[config.mk]
export PLATFORM = asap7
export DESIGN_NAME = branch_unit_flat
export DESIGN_NICKNAME = d
export VERILOG_FILES = /design/src/rtl/branch_unit_if.sv /design/src/rtl/branch_unit.sv /design/src/flat_wrapper.sv
export SDC_FILE = /design/constraint.sdc
export NUM_CORES = 1
export LEC_CHECK = 0
export ABC_AREA = 1
export BUFFER_PORTS_ARGS = -buffer_cell BUFx2_ASAP7_75t_R
export CAP_MARGIN = 20
export CORE_AREA = 2.5 2.5 27 21.1
export CORNER = WC
export DETAILED_ROUTE_END_ITERATION = 10
export DIE_AREA = 0 0 29.5 23.6
export PLACE_DENSITY = 0.77
export SKIP_LAST_GASP = 1
export SLEW_MARGIN = 15
export SYNTH_ARGS = -nofsm -noshare
export SYNTH_HDL_FRONTEND = slang
export SYNTH_SLANG_ARGS = --single-unit
export TNS_END_PERCENT = 30
[constraint.sdc]
# times in ps, capacitances in fF
create_clock -name clk -period 1951 [get_ports clk]
set_input_delay 195.1 -clock clk [delete_from_list [all_inputs] [get_ports clk]]
set_output_delay 195.1 -clock clk [all_outputs]
set_load 1 [all_outputs]
[src/rtl/branch_unit_if.sv]
// Request, redirect and statistics signals shared between a branch_unit and its issuer.
// The master side issues branch/jump requests and acknowledges redirects.
interface branch_unit_if #(
  parameter int ADDR_W = 32,
  parameter int DATA_W = 32,
  parameter int CNT_W  = 16
) ();
  logic              req_valid;
  logic              req_ready;
  logic [2:0]        op;
  logic [ADDR_W-1:0] pc;
  logic [DATA_W-1:0] rs_val;
  logic [DATA_W-1:0] rt_val;
  logic [15:0]       imm;
  logic [25:0]       jimm;
  logic              slot_done;
  logic              redir_valid;
  logic [ADDR_W-1:0] redir_pc;
  logic              redir_ack;
  logic              align_err;
  logic [CNT_W-1:0]  br_cnt;
  logic [CNT_W-1:0]  tk_cnt;

  modport master (
    output req_valid, op, pc, rs_val, rt_val, imm, jimm, slot_done, redir_ack,
    input  req_ready, redir_valid, redir_pc, align_err, br_cnt, tk_cnt
  );

  modport slave (
    input  req_valid, op, pc, rs_val, rt_val, imm, jimm, slot_done, redir_ack,
    output req_ready, redir_valid, redir_pc, align_err, br_cnt, tk_cnt
  );
endinterface

[src/rtl/branch_unit.sv]
// MIPS-style branch/jump resolver: captures a request, resolves it in one cycle,
// optionally waits for the delay slot, then holds a redirect until fetch accepts it.
module branch_unit #(
  parameter int ADDR_W     = 32,
  parameter int DATA_W     = 32,
  parameter int DELAY_SLOT = 1,
  parameter int CNT_W      = 16
) (
  input  logic        clk,
  input  logic        rst_n,
  branch_unit_if.slave bus
);

  localparam logic [2:0] OP_BEQ  = 3'd0;
  localparam logic [2:0] OP_BNE  = 3'd1;
  localparam logic [2:0] OP_BLEZ = 3'd2;
  localparam logic [2:0] OP_BGTZ = 3'd3;
  localparam logic [2:0] OP_BLTZ = 3'd4;
  localparam logic [2:0] OP_BGEZ = 3'd5;
  localparam logic [2:0] OP_J    = 3'd6;
  localparam logic [2:0] OP_JR   = 3'd7;

  typedef enum logic [1:0] {
    S_IDLE,
    S_RESOLVE,
    S_WAIT_SLOT,
    S_REDIRECT
  } state_t;

  state_t            r_state;
  state_t            w_state_next;

  logic [2:0]        r_op;
  logic [ADDR_W-1:0] r_pc;
  logic [DATA_W-1:0] r_rs;
  logic [DATA_W-1:0] r_rt;
  logic [15:0]       r_imm;
  logic [25:0]       r_jimm;
  logic              r_slot_flag;
  logic [ADDR_W-1:0] r_redir_pc;
  logic              r_align_err;
  logic [CNT_W-1:0]  r_br_cnt;
  logic [CNT_W-1:0]  r_tk_cnt;

  logic [ADDR_W-1:0] w_pc4;
  logic [ADDR_W-1:0] w_br_off;
  logic [ADDR_W-1:0] w_j_target;
  logic [ADDR_W-1:0] w_target;
  logic              w_rs_neg;
  logic              w_rs_zero;
  logic              w_taken;
  logic              w_misaligned;
  logic              w_redirect;
  logic              w_accept;

  assign w_accept  = bus.req_valid && (r_state == S_IDLE);
  assign w_pc4     = r_pc + ADDR_W'(4);
  assign w_br_off  = {{(ADDR_W-18){r_imm[15]}}, r_imm, 2'b00};
  assign w_rs_neg  = r_rs[DATA_W-1];
  assign w_rs_zero = (r_rs == '0);

  // J keeps the upper region bits of pc+4; with a 28-bit PC there are none.
  if (ADDR_W > 28) begin : g_j_region
    assign w_j_target = {w_pc4[ADDR_W-1:28], r_jimm, 2'b00};
  end else begin : g_j_flat
    assign w_j_target = {r_jimm, 2'b00};
  end

  always_comb begin
    w_taken  = 1'b0;
    w_target = w_pc4 + w_br_off;
    case (r_op)
      OP_BEQ:  w_taken = (r_rs == r_rt);
      OP_BNE:  w_taken = (r_rs != r_rt);
      OP_BLEZ: w_taken = w_rs_neg || w_rs_zero;
      OP_BGTZ: w_taken = !w_rs_neg && !w_rs_zero;
      OP_BLTZ: w_taken = w_rs_neg;
      OP_BGEZ: w_taken = !w_rs_neg;
      OP_J: begin
        w_taken  = 1'b1;
        w_target = w_j_target;
      end
      OP_JR: begin
        w_taken  = 1'b1;
        w_target = r_rs[ADDR_W-1:0];
      end
      default: w_taken = 1'b0;
    endcase
  end

  assign w_misaligned = (r_op == OP_JR) && (r_rs[1:0] != 2'b00);
  assign w_redirect   = w_taken && !w_misaligned;

  always_comb begin
    w_state_next = r_state;
    case (r_state)
      S_IDLE: begin
        if (bus.req_valid) w_state_next = S_RESOLVE;
      end
      S_RESOLVE: begin
        if (!w_redirect)          w_state_next = S_IDLE;
        else if (DELAY_SLOT != 0) w_state_next = S_WAIT_SLOT;
        else                      w_state_next = S_REDIRECT;
      end
      S_WAIT_SLOT: begin
        if (bus.slot_done || r_slot_flag) w_state_next = S_REDIRECT;
      end
      S_REDIRECT: begin
        if (bus.redir_ack) w_state_next = S_IDLE;
      end
      default: w_state_next = S_IDLE;
    endcase
  end

  always_ff @(posedge clk) begin
    if (!rst_n) begin
      r_state     <= S_IDLE;
      r_op        <= '0;
      r_pc        <= '0;
      r_rs        <= '0;
      r_rt        <= '0;
      r_imm       <= '0;
      r_jimm      <= '0;
      r_slot_flag <= 1'b0;
      r_redir_pc  <= '0;
      r_align_err <= 1'b0;
      r_br_cnt    <= '0;
      r_tk_cnt    <= '0;
    end else begin
      r_state     <= w_state_next;
      r_align_err <= (r_state == S_RESOLVE) && w_misaligned;

      if (w_accept) begin
        r_op   <= bus.op;
        r_pc   <= bus.pc;
        r_rs   <= bus.rs_val;
        r_rt   <= bus.rt_val;
        r_imm  <= bus.imm;
        r_jimm <= bus.jimm;
      end

      if (r_state == S_RESOLVE) begin
        r_br_cnt <= r_br_cnt + CNT_W'(1);
        if (w_redirect) begin
          r_tk_cnt   <= r_tk_cnt + CNT_W'(1);
          r_redir_pc <= w_target;
        end
      end

      // An early slot_done must survive the hop into WAIT_SLOT.
      if (w_state_next == S_IDLE)
        r_slot_flag <= 1'b0;
      else if ((r_state == S_RESOLVE) && bus.slot_done)
        r_slot_flag <= 1'b1;
    end
  end

  assign bus.req_ready   = (r_state == S_IDLE);
  assign bus.redir_valid = (r_state == S_REDIRECT);
  assign bus.redir_pc    = r_redir_pc;
  assign bus.align_err   = r_align_err;
  assign bus.br_cnt      = r_br_cnt;
  assign bus.tk_cnt      = r_tk_cnt;

endmodule

[src/flat_wrapper.sv]
// flat-port wrapper written by rule: the top's interface ports become plain ports
module branch_unit_flat 
#(
  parameter int ADDR_W     = 32,
  parameter int DATA_W     = 32,
  parameter int DELAY_SLOT = 1,
  parameter int CNT_W      = 16
)
  (clk, rst_n, bus_req_valid, bus_op, bus_pc, bus_rs_val, bus_rt_val, bus_imm, bus_jimm, bus_slot_done, bus_redir_ack, bus_req_ready, bus_redir_valid, bus_redir_pc, bus_align_err, bus_br_cnt, bus_tk_cnt);
  branch_unit_if #(.ADDR_W(ADDR_W), .DATA_W(DATA_W), .CNT_W(CNT_W)) bus_i ();
  input  logic clk;
  input  logic rst_n;
  input wire logic [$bits(bus_i.req_valid)-1:0] bus_req_valid;
  input wire logic [$bits(bus_i.op)-1:0] bus_op;
  input wire logic [$bits(bus_i.pc)-1:0] bus_pc;
  input wire logic [$bits(bus_i.rs_val)-1:0] bus_rs_val;
  input wire logic [$bits(bus_i.rt_val)-1:0] bus_rt_val;
  input wire logic [$bits(bus_i.imm)-1:0] bus_imm;
  input wire logic [$bits(bus_i.jimm)-1:0] bus_jimm;
  input wire logic [$bits(bus_i.slot_done)-1:0] bus_slot_done;
  input wire logic [$bits(bus_i.redir_ack)-1:0] bus_redir_ack;
  output wire logic [$bits(bus_i.req_ready)-1:0] bus_req_ready;
  output wire logic [$bits(bus_i.redir_valid)-1:0] bus_redir_valid;
  output wire logic [$bits(bus_i.redir_pc)-1:0] bus_redir_pc;
  output wire logic [$bits(bus_i.align_err)-1:0] bus_align_err;
  output wire logic [$bits(bus_i.br_cnt)-1:0] bus_br_cnt;
  output wire logic [$bits(bus_i.tk_cnt)-1:0] bus_tk_cnt;
  assign bus_i.req_valid = bus_req_valid;
  assign bus_i.op = bus_op;
  assign bus_i.pc = bus_pc;
  assign bus_i.rs_val = bus_rs_val;
  assign bus_i.rt_val = bus_rt_val;
  assign bus_i.imm = bus_imm;
  assign bus_i.jimm = bus_jimm;
  assign bus_i.slot_done = bus_slot_done;
  assign bus_i.redir_ack = bus_redir_ack;
  assign bus_req_ready = bus_i.req_ready;
  assign bus_redir_valid = bus_i.redir_valid;
  assign bus_redir_pc = bus_i.redir_pc;
  assign bus_align_err = bus_i.align_err;
  assign bus_br_cnt = bus_i.br_cnt;
  assign bus_tk_cnt = bus_i.tk_cnt;
  branch_unit #(.ADDR_W(ADDR_W), .DATA_W(DATA_W), .DELAY_SLOT(DELAY_SLOT), .CNT_W(CNT_W)) u_core (.clk(clk), .rst_n(rst_n), .bus(bus_i));
endmodule
==> flow_metrics.py, run 1 <==
metrics = {
    "detailed_routing": {
        "num_vias": 14800,
        "wl_m3_mm": 2.06,
        "firstDrtPassIters": 4,
        "viasPerCell": 7.00,
        "drc": 0,
        "routed_wl_mm": 4.68,
        "routedWlPerCell_um": 2.21,
        "drt_first_iter_violations": 269,
        "wl_m4_um": 566,
        "ant_nets": 0,
        "wl_m2_mm": 1.78,
    },
    "logic_synthesis": {
        "synth_comb_area_leader": "simple AND/OR/NAND/NOR gates",
        "syn_nets": 2067,
        "synth_compound_area_share_pct": 24.0,
        "ys_dominant_reg_cell": "DFFHQNx1",
        "ys_warn_count": 1,
        "syn_area_um2": 213,
        "yosysSeqAreaShare_pct": 28.6,
        "synth_cell_types": 38,
        "synthXorXnorAreaFrac_pct": 4.82,
        "ys_ff_latch": 209,
        "synth_area_per_cell_um2": 0.111,
        "synthAdderAreaFrac_pct": 0.0956,
        "netlist_instances": 1920,
        "async_flop_share_pct": 0,
        "synthSimpleGateAreaFrac_pct": 27.9,
    },
    "clock_tree": {
        "cts_tree": "built",
        "holdBufCountCts": 0,
        "cts_buffers": 13,
        "post-cts-setup-buffers": 0,
        "clock_latency_ps": 121,
        "cts_sinks": 209,
        "htree_num_levels": 1,
        "clkSlewWorstSetupHoldPaths_ps": 29,
        "cts_buffer_depth": 3,
        "cts_root_buf": "BUFx8",
        "postCtsResizedCells": 0,
    },
    "power": {
        "switching_share_pct": 30.6,
        "pwr-share-clk_pct": 28.5,
        "ir_drop_uv": 486,
        "comb_power_share_pct": 27.8,
        "leakagePower_uw": 2.62,
        "seqPwrFrac_pct": 43.8,
        "power_density_mw_per_mm2": 1190,
        "power.internal_uw": 183,
        "power.switching_uw": 81.6,
    },
    "timing": {
        "finalMaxSlewViolations": 0,
        "slew_headroom_pct": 18.0,
        "setup_violations": 0,
        "whs_ps": 93.6,
        "finalHoldViolations": 0,
        "finalCriticalPeriod_ps": 798,
        "tns_ps": 0,
        "fin_skew_ps": 11.2,
        "tightest_slew_ps": 262,
        "period_share_pct": 40.9,
        "fmax_mhz": 1250,
        "rsz0062_at_grt": "no",
    },
    "floorplanning": {
        "rows": 68,
        "die_height_um": 23.6,
        "dieArea_um2": 696,
        "io_pins": 213,
        "core_um2": 449,
        "initial_core_util_pct": 47.5,
        "die_w_um": 29.5,
    },
    "final_layout": {
        "drive_gt1_share_pct": 27.8,
        "multi_input_area_um2": 121,
        "final_common_cell": "INVx1",
        "layout.nets": 2120,
        "seq_area_um2": 61.0,
        "num-fill-cells": 2319,
        "final_cell_mix": "INVx1, NAND2x1, BUFx2",
        "final_util_pct": 50.1,
        "syn_to_final_growth_pct": 5.40,
        "antenna_cells": 0,
    },
    "global_routing": {
        "grt_pass1_wl_mm": 7.07,
        "grt_overflow": 0,
        "grt_pass1_vias": 13700,
        "grt.total_usage_pct": 7.85,
        "grt_max_degree": 99,
    },
    "outcome": {
        "outcome": "completed",
    },
    "placement": {
        "dp_hpwl_mm": 3.81,
        "gp_congestion": 0.583,
        "numPortBuffers": 212,
    },
    "worst_setup_path": {
        "crit_fanout": 9,
        "worstSetupPathType": "reg2reg",
        "worstPathArrival_ps": 896,
        "path_cells": "NOR2x2 -> NAND2x2 -> NOR2x2 -> NAND2x1 -> NOR2x1 -> INVx1 -> AOI21x1 -> NOR2x1 -> NOR2x1 -> AND2x2 -> AND2x2 -> NAND2x1 -> AND2x2 -> OAI21x1 -> AO21x1 -> AOI21x1",
        "critPathSlowestCell": "DFFHQNx1",
        "worst_ep_required_time_ps": 2048,
        "max_stage_delay_ps": 116,
        "cp-start-kind": "register",
        "cp-end-kind": "register",
    },
    "hold_path": {
        "hold_class": "reg2reg",
    },
    "run": {
        "max_cap_violations": 0,
    },
}
[synth_stat cells (11+ instances only)]
library cell / number / area share [%]
NOR2x1: 154 / 6.3
OR2x2: 11 / 0.45
NAND2x1: 243 / 10
OAI21x1: 116 / 6.3
AO21x1: 70 / 2.9
OR3x1: 11 / 0.45
NAND2x2: 12 / 0.82
BUFx2: 178 / 6.1
INVx1: 385 / 7.9
AND2x2: 80 / 3.3
AOI22x1: 21 / 1.4
XOR2x2: 43 / 3.2
OA211x2: 108 / 5.9
DFFHQNx1: 209 / 29
NAND3x1: 29 / 2.2
AND3x1: 42 / 1.7
AND5x1: 11 / 0.60
XNOR2x2: 20 / 1.5
NOR3x1: 12 / 0.90
AOI21x1: 112 / 6.1
[power by group through the flow]
stage,clock network [uW],registers (uW),logic [uW]
after floorplan,0,119,68.8
after global placement,0,120,73.3
after detailed placement,0,120,74.1
after CTS,77.0,117,74.4
after global routing,79.8,117,78.0
final,75.9,117,74.1
[logic make-up (layout without fill, tap and decap cells)]
| logic type | after synthesis | in the layout |
|---|---|---|
| fa+ha+maj | 1 | 1 |
| compound gates | 449 | 449 |
| flops | 209 | 209 |
| simple gates | 624 | 624 |
| xor+xnor | 64 | 64 |
| buf+inv | 573 | 633 |
[per-layer routing]
layer | vias up | track usage, %
M2 | 7910 | 17.7
M5 | 4 | 2.84
M7 | - | 0
M6 | 0 | 0
M3 | 726 | 14.5
M4 | 151 | 3.38
M1 | 6029 | -
[critical path, delay by kind of cell (launching register included)]
kind	cells	cell delay, ps
and+or+nand+nor	11	520
buffers and inverters	1	33
DFF	1	116
AOI/OAI and AO/OA	4	99
[flip-flops by register name (all words and copies together), names as in the netlist]
register,count
u_core.bus.align_err,1
u_core.bus.br_cnt,16
u_core.bus.redir_pc,32
u_core.bus.tk_cnt,16
u_core.r_imm,16
u_core.r_jimm,26
u_core.r_op,3
u_core.r_pc,32
u_core.r_rs,32
u_core.r_rt,32
u_core.r_slot_flag,1
u_core.r_state,2
[metrics by stage]
stage,setup slack (ps),total power (uW),instance area (um^2),std cells
floorplan,1240,188,213,1920
global placement,1150,193,220,2094
detailed placement,1146,194,220,2094
CTS,1155,268,225,2116
global route,1114,275,225,2116
finish,1153,267,225,2116
[path summary, 6_finish.rpt]
check | from | end | slack (ps) | cells after the start
setup / recovery | u_core.r_pc[2]$_SDFFE_PN0P_ | u_core.bus.redir_pc[21]$_SDFFE_PN0P_ | 1153 | 16
hold / removal | u_core.r_slot_flag$_SDFFE_PP0P_ | u_core.r_slot_flag$_SDFFE_PP0P_ | 94 | 3
setup reg to reg | u_core.r_pc[2]$_SDFFE_PN0P_ | u_core.bus.redir_pc[21]$_SDFFE_PN0P_ | 1153 | 16
hold reg to reg | u_core.r_slot_flag$_SDFFE_PP0P_ | u_core.r_slot_flag$_SDFFE_PP0P_ | 94 | 3
[area by class of cell]
class	count	area share, %
clock buffers	19	2.07
clock inverters	3	0.162
multi-input cells	1138	53.9
flip-flops and latches	209	27.1
inverters	387	7.55
well taps	136	1.76
repair buffers	224	7.42
Note: power is estimated with default switching activity, not from simulation.
==> run 2, diff against run 1 <==
--- a/config.mk
+++ b/config.mk
@@ -5,14 +5,14 @@
 export SDC_FILE = /design/constraint.sdc
 export NUM_CORES = 1
 export LEC_CHECK = 0
-export ABC_AREA = 1
+export ABC_AREA = 0
 export BUFFER_PORTS_ARGS = -buffer_cell BUFx2_ASAP7_75t_R
 export CAP_MARGIN = 20
-export CORE_AREA = 2.5 2.5 27 21.1
+export CORE_AREA = 2.5 2.5 26.1 20.5
 export CORNER = WC
 export DETAILED_ROUTE_END_ITERATION = 10
-export DIE_AREA = 0 0 29.5 23.6
-export PLACE_DENSITY = 0.77
+export DIE_AREA = 0 0 28.6 23
+export PLACE_DENSITY = 0.8
 export SKIP_LAST_GASP = 1
 export SLEW_MARGIN = 15
 export SYNTH_ARGS = -nofsm -noshare
==> constraint.sdc (replaced) <==
# times in ps, capacitances in fF
create_clock -name clk -period 641 [get_ports clk]
set_input_delay 64.1 -clock clk [delete_from_list [all_inputs] [get_ports clk]]
set_output_delay 64.1 -clock clk [all_outputs]
set_load 1 [all_outputs]
==> flow_metrics.py, run 2 <==
metrics = {
    "logic_synthesis": {
        "yosys-top-cells-area": "DFFHQNx1, OA211x2, BUFx2, NAND2x1, AO21x1",
        "async_flop_share_pct": 0,
        "syn_nets": 1778,
        "synth_common_cells": "BUFx2, DFFHQNx1, OA211x2",
        "synth_area_per_cell_um2": 0.122,
        "yosysSeqAreaShare_pct": 30.7,
        "synth.top_cell.area_share_pct": 30.7,
        "netlist_instances": 1631,
        "ys_dominant_reg_cell": "DFFHQNx1",
        "synth_top_cell_by_area": "DFFHQNx1",
        "synth_cell_types": 40,
        "synth.most_common_cell": "BUFx2",
        "ys_ff_latch": 209,
        "syn_area_um2": 199,
        "ys_warn_count": 1,
    },
    "clock_tree": {
        "cts_buffers": 14,
        "clkSlewWorstSetupHoldPaths_ps": 24,
        "cts_root_buf": "BUFx8",
        "cts_tree": "built",
        "htree_num_levels": 1,
        "clock_latency_ps": 119,
        "cts_buffer_depth": 3,
        "cts_sinks": 209,
    },
    "final_layout": {
        "antenna_cells": 0,
        "syn_to_final_growth_pct": 20.3,
        "final_cell_mix": "BUFx2, DFFHQNx1, OA211x2",
        "fin_cells": 2158,
        "layout.nets": 2167,
        "drive_gt1_share_pct": 55.4,
        "final_area_um2": 239,
        "final_common_cell": "BUFx2",
    },
    "detailed_routing": {
        "num_vias": 16200,
        "drt_first_iter_violations": 417,
        "ant_nets": 0,
        "viasPerCell": 7.51,
        "routed_wl_mm": 5.29,
        "routedWlPerCell_um": 2.45,
        "firstDrtPassIters": 4,
        "drc": 0,
    },
    "global_routing": {
        "grt.total_usage_pct": 9.11,
        "grt_overflow": 0,
        "grt_pass1_vias": 14900,
        "grt_max_degree": 122,
        "grt_pass1_wl_mm": 7.82,
    },
    "worst_setup_path": {
        "worst_ep_required_time_ps": 733,
        "cpLargestDelayFamily": "simple AND/OR/NAND/NOR gates",
        "cp-end-kind": "register",
        "cp-start-kind": "register",
        "crit_fanout": 9,
        "cp-startpoint": "u_core.r_rt[25]$_SDFFE_PN0P_",
        "max_stage_delay_ps": 97,
        "worstSetupPathType": "reg2reg",
        "path_cells": "XOR2x2 -> OR4x1 -> OR5x1 -> OR5x1 -> AO21x1 -> AND3x1 -> OR5x1 -> BUFx6f -> OR5x1 -> XNOR2x2 -> AND2x2",
        "crit_top_cell": "OR5x1",
        "critPathSlowestCell": "OR5x1",
        "worstPathArrival_ps": 816,
        "r2r_start": "u_core.r_rt[25]$_SDFFE_PN0P_",
        "worst-path-buf-inv": 1,
    },
    "timing": {
        "finalMaxSlewViolations": 0,
        "finalCriticalPeriod_ps": 724,
        "rsz0062_at_grt": "yes",
        "final.setup.worst_slack_ps": -82.9,
        "fmax_mhz": 1380,
        "setup_violations": 50,
        "period_share_pct": 113,
        "slew_headroom_pct": 18.4,
        "tightest_slew_ps": 261,
        "fin_skew_ps": 11.2,
        "finalHoldViolations": 0,
    },
    "placement": {
        "numPortBuffers": 212,
        "placedCellCount": 1968,
        "gp_congestion": 0.588,
        "dp_hpwl_mm": 3.98,
        "dpl_cell_area_um2": 219,
    },
    "run": {
        "max_cap_violations": 0,
    },
    "floorplanning": {
        "dieArea_um2": 658,
        "rows": 65,
        "initial_core_util_pct": 48.1,
        "io_pins": 213,
        "core_um2": 413,
        "die_w_um": 28.6,
        "die_height_um": 23,
    },
    "power": {
        "fin_total_pwr_uw": 921,
        "ir_drop_uv": 1990,
        "power_density_mw_per_mm2": 3850,
        "leakagePower_uw": 3.10,
    },
    "hold_path": {
        "min_from": "bus_rt_val[28]",
        "hold_class": "in2reg",
    },
    "outcome": {
        "outcome": "complete, but fails checks",
        "violations": "negative setup slack",
    },
}
run 2: cell count changes after synthesis, moves of 37 or more:
cell     before  now
BUFx2       178  266
AO21x1       70  115
OA211x2     108  200
NOR2x1      154   24
INVx1       385  132
NAND2x1     243  171
OR3x1        11   48
AOI21x1     112   17
OAI21x1     116   29
XNOR2x2      20   61
run 2: power by group:
| group | switching [uW] | total, uW | internal (uW) |
|---|---|---|---|
| sequential | 22.5 | 364 | 341 |
| combinational | 131 | 305 | 171 |
| clock | 117 | 252 | 135 |
| total | 271 | 921 | 647 |
run 2: layout make-up:
| type | instances | area, um^2 |
|---|---|---|
| repair buffers | 648 | 50.0 |
| fillers | 1971 | 174 |
| well taps | 130 | 3.79 |
| multi-input cells | 1015 | 112 |
| inverters | 132 | 5.79 |
| flip-flops and latches | 209 | 61.0 |
| clock buffers | 19 | 5.12 |
| clock inverters | 5 | 0.729 |
run 2: cells by family after synthesis:
family / Yosys count / share of synthesized area (%)
and+or+nand+nor: 455 / 21.3
AOI/OAI and AO/OA: 454 / 26.4
buffers and inverters: 407 / 13.1
DFF: 209 / 30.7
xor gates and xnor gates: 100 / 8.09
adders and majority gates: 6 / 0.433
run 2: worst register-to-register path: cells and delay by family, from the launching register on:
| kind | cells | stage delay, ps |
|---|---|---|
| XOR/XNOR | 2 | 101 |
| buffers and inverters | 1 | 37 |
| AND/OR/NAND/NOR | 7 | 435 |
| flip-flops | 1 | 86 |
| AO/OA/AOI/OAI | 1 | 39 |
run 2: what timing repair did:
item                                    CTS  global route
pin swaps                                 2            13
endpoints found under the setup margin   48            51
hold buffers                            136             4
gates resized for setup                  10            16
setup buffers                             6            15
gates cloned                              2             1
hold endpoints to repair                136             4
run 2: per-stage QoR:
step | setup TNS, ps | utilization [%] | hold slack (ps) | setup WS (ps)
2_1_floorplan | -2222 | - | 86.1 | -66.6
3_3_place_gp | -2527 | 53.1 | 100 | -72.7
3_5_place_dp | -2933 | 53.1 | 104 | -82.0
4_1_cts | -2457 | 57.1 | 0.202 | -74.4
5_1_grt | -3248 | 57.8 | 0.894 | -94.6
6_report | -2600 | 57.8 | 3.91 | -82.9
run 2: routing by layer:
metal	share of wire [%]	GRT usage (%)	wire length (um)	vias up
M1	-	-	-	6291
M3	46	17.8	2440	1114
M4	13	3.44	697	175
M5	4.6	2.53	245	0
M2	36	20.5	1910	8624
M6	0	0	0	0
M7	0	0	0	-
run 2: worst paths after layout:
check / slack, ps / cells after the start / to
worst max-delay path: -83 / 11 / u_core.bus.tk_cnt[13]$_SDFFE_PN0P_
worst min-delay path: 4 / 2 / u_core.r_rt[28]$_SDFFE_PN0P_
worst max register to register: -83 / 11 / u_core.bus.tk_cnt[13]$_SDFFE_PN0P_
worst min register to register: 104 / 2 / u_core.bus.br_cnt[6]$_SDFFE_PN0P_
==> run 3, diff against run 2 <==
==> constraint.sdc (replaced) <==
# times in ps, capacitances in fF
create_clock -name clk -period 610 [get_ports clk]
set_input_delay 61 -clock clk [delete_from_list [all_inputs] [get_ports clk]]
set_output_delay 61 -clock clk [all_outputs]
set_load 1 [all_outputs]
==> flow_metrics.py, run 3 (synthesis gave the netlist of run 2 again) <==
metrics = {
    "worst_setup_path": {
        "r2r_start": "u_core.r_rt[14]$_SDFFE_PN0P_",
        "cp-end-kind": "register",
        "r2r_slack_ps": -105,
        "r2r-end": "u_core.bus.tk_cnt[11]$_SDFFE_PN0P_",
        "worstPathArrival_ps": 807,
        "rr_worst_depth": 12,
        "crit_fanout": 5,
        "worst_ep_required_time_ps": 702,
        "cp-startpoint": "u_core.r_rt[14]$_SDFFE_PN0P_",
        "crit_path_end": "u_core.bus.tk_cnt[11]$_SDFFE_PN0P_",
        "cp-start-kind": "register",
        "worstSetupPathType": "reg2reg",
    },
    "power": {
        "seqPwrFrac_pct": 39.0,
        "comb_power_share_pct": 33.0,
        "power_density_mw_per_mm2": 4080,
        "fin_total_pwr_uw": 983,
        "power.internal_uw": 696,
        "ir_drop_uv": 1930,
        "switching_share_pct": 28.8,
        "pwr-share-clk_pct": 28.0,
        "leakagePower_uw": 3.16,
        "power.switching_uw": 284,
    },
    "hold_path": {
        "hold_class": "in2reg",
        "min_from": "bus_redir_ack",
    },
    "floorplanning": {
        "die_w_um": 28.6,
        "io_pins": 213,
        "dieArea_um2": 658,
        "core_um2": 413,
        "initial_core_util_pct": 48.1,
        "rows": 65,
        "die_height_um": 23,
    },
    "final_layout": {
        "final_common_cell": "BUFx2",
        "syn_to_final_growth_pct": 21.2,
        "final_area_um2": 241,
        "final_cell_mix": "BUFx2, DFFHQNx1, OA211x2",
        "antenna_cells": 0,
        "drive_gt1_share_pct": 55.8,
        "layout.nets": 2179,
    },
    "global_routing": {
        "grt.total_usage_pct": 9.33,
        "grt_overflow": 0,
        "grt_pass1_wl_mm": 8.02,
        "grt_max_degree": 139,
        "grt_pass1_vias": 14900,
    },
    "placement": {
        "gp_congestion": 0.584,
        "dp_hpwl_mm": 4.02,
        "dpl_cell_area_um2": 220,
        "numPortBuffers": 212,
    },
    "detailed_routing": {
        "routedWlPerCell_um": 2.47,
        "drt_first_iter_violations": 363,
        "drc": 0,
        "firstDrtPassIters": 4,
        "viasPerCell": 7.58,
        "num_vias": 16400,
        "routed_wl_mm": 5.35,
        "ant_nets": 0,
    },
    "clock_tree": {
        "cts_buffer_depth": 3,
        "clkSlewWorstSetupHoldPaths_ps": 24,
        "htree_num_levels": 1,
        "cts_buffers": 14,
        "cts_root_buf": "BUFx8",
        "clock_latency_ps": 118,
        "cts_tree": "built",
        "cts_sinks": 209,
    },
    "run": {
        "max_cap_violations": 0,
    },
    "timing": {
        "setup_violations": 50,
        "fmax_mhz": 1400,
        "finalHoldViolations": 0,
        "slew_headroom_pct": 15.2,
        "fin_skew_ps": 10.4,
        "tns_ps": -4028,
        "finalMaxSlewViolations": 0,
        "tightest_slew_ps": 271,
        "rsz0062_at_grt": "yes",
        "final.setup.worst_slack_ps": -105,
        "finalCriticalPeriod_ps": 715,
        "period_share_pct": 117,
    },
    "outcome": {
        "violations": "negative setup slack",
        "outcome": "complete, but fails checks",
    },
}
-- run 3: power groups by stage --
| stage | sequential, uW | combinational [uW] | clock [uW] |
|---|---|---|---|
| floorplan | 392 | 243 | 0 |
| global placement | 392 | 296 | 0 |
| detailed placement | 392 | 300 | 0 |
| CTS | 383 | 318 | 276 |
| global route | 384 | 338 | 285 |
| finish | 383 | 325 | 275 |
-- run 3: per-stage QoR --
step / hold slack [ps] / std cells / setup WS (ps) / utilization [%]
after detailed placement: 104 / 1979 / -117 / 53.3
after floorplan: 85.8 / 1631 / -97.6 / -
after CTS: 3.02 / 2159 / -96.2 / 57.8
final: 6.34 / 2169 / -105 / 58.2
after global placement: 100 / 1979 / -105 / 53.3
after global routing: 4.42 / 2169 / -115 / 58.2
-- run 3: worst min path at each step --
stage,endpoint,slack (ps),cells after the start
finish,u_core.r_state[0]$_SDFF_PN0_,6,3
global route,u_core.r_state[0]$_SDFF_PN0_,4,3
CTS,u_core.r_state[0]$_SDFF_PN0_,3,3
detailed placement,u_core.bus.br_cnt[4]$_SDFFE_PN0P_,104,2
global placement,u_core.bus.tk_cnt[15]$_SDFFE_PN0P_,100,2
floorplan,u_core.r_state[1]$_SDFF_PN0_,86,2
-- run 3: cell type report --
| class | count | area (um^2) |
|---|---|---|
| Tap cell | 130 | 3.79 |
| Sequential cell | 209 | 61.0 |
| Fill cell | 1978 | 173 |
| Multi-Input combinational cell | 1015 | 113 |
| Inverter | 132 | 5.79 |
| Clock inverter | 4 | 0.408 |
| Timing Repair Buffer | 660 | 51.4 |
| Clock buffer | 19 | 5.57 |
-- run 3: worst max-delay path, cell delays in order (launching register included) --
cell and delay (ps):
DFFHQNx1 85, XOR2x2 48, OR4x1 59, OR5x1 63, OR5x1 79, AO21x1 38
AND3x1 28, OR5x1 66, BUFx6f 36, BUFx6f 28, OR5x1 81, XNOR2x2 48
AND2x2 28
-- run 3: per-layer routing --
metal  global-route usage (%)  wire, um  part of all wire (%)
M2                       21.8      1960                    37
M3                       17.8      2430                    45
M4                       2.98       718                    13
M5                       2.69       249                   4.7
M6                          0         0                     0
M7                          0         0                     0
-- run 3: timing repair --
action / CTS / global route
pin swaps: 12 / 18
hold buffers: 142 / 0
endpoints found under the setup margin: 50 / 51
gates resized for setup: 27 / 24
gates cloned: 5 / 1
setup buffers: 10 / 9
hold endpoints to repair: 142 / 0
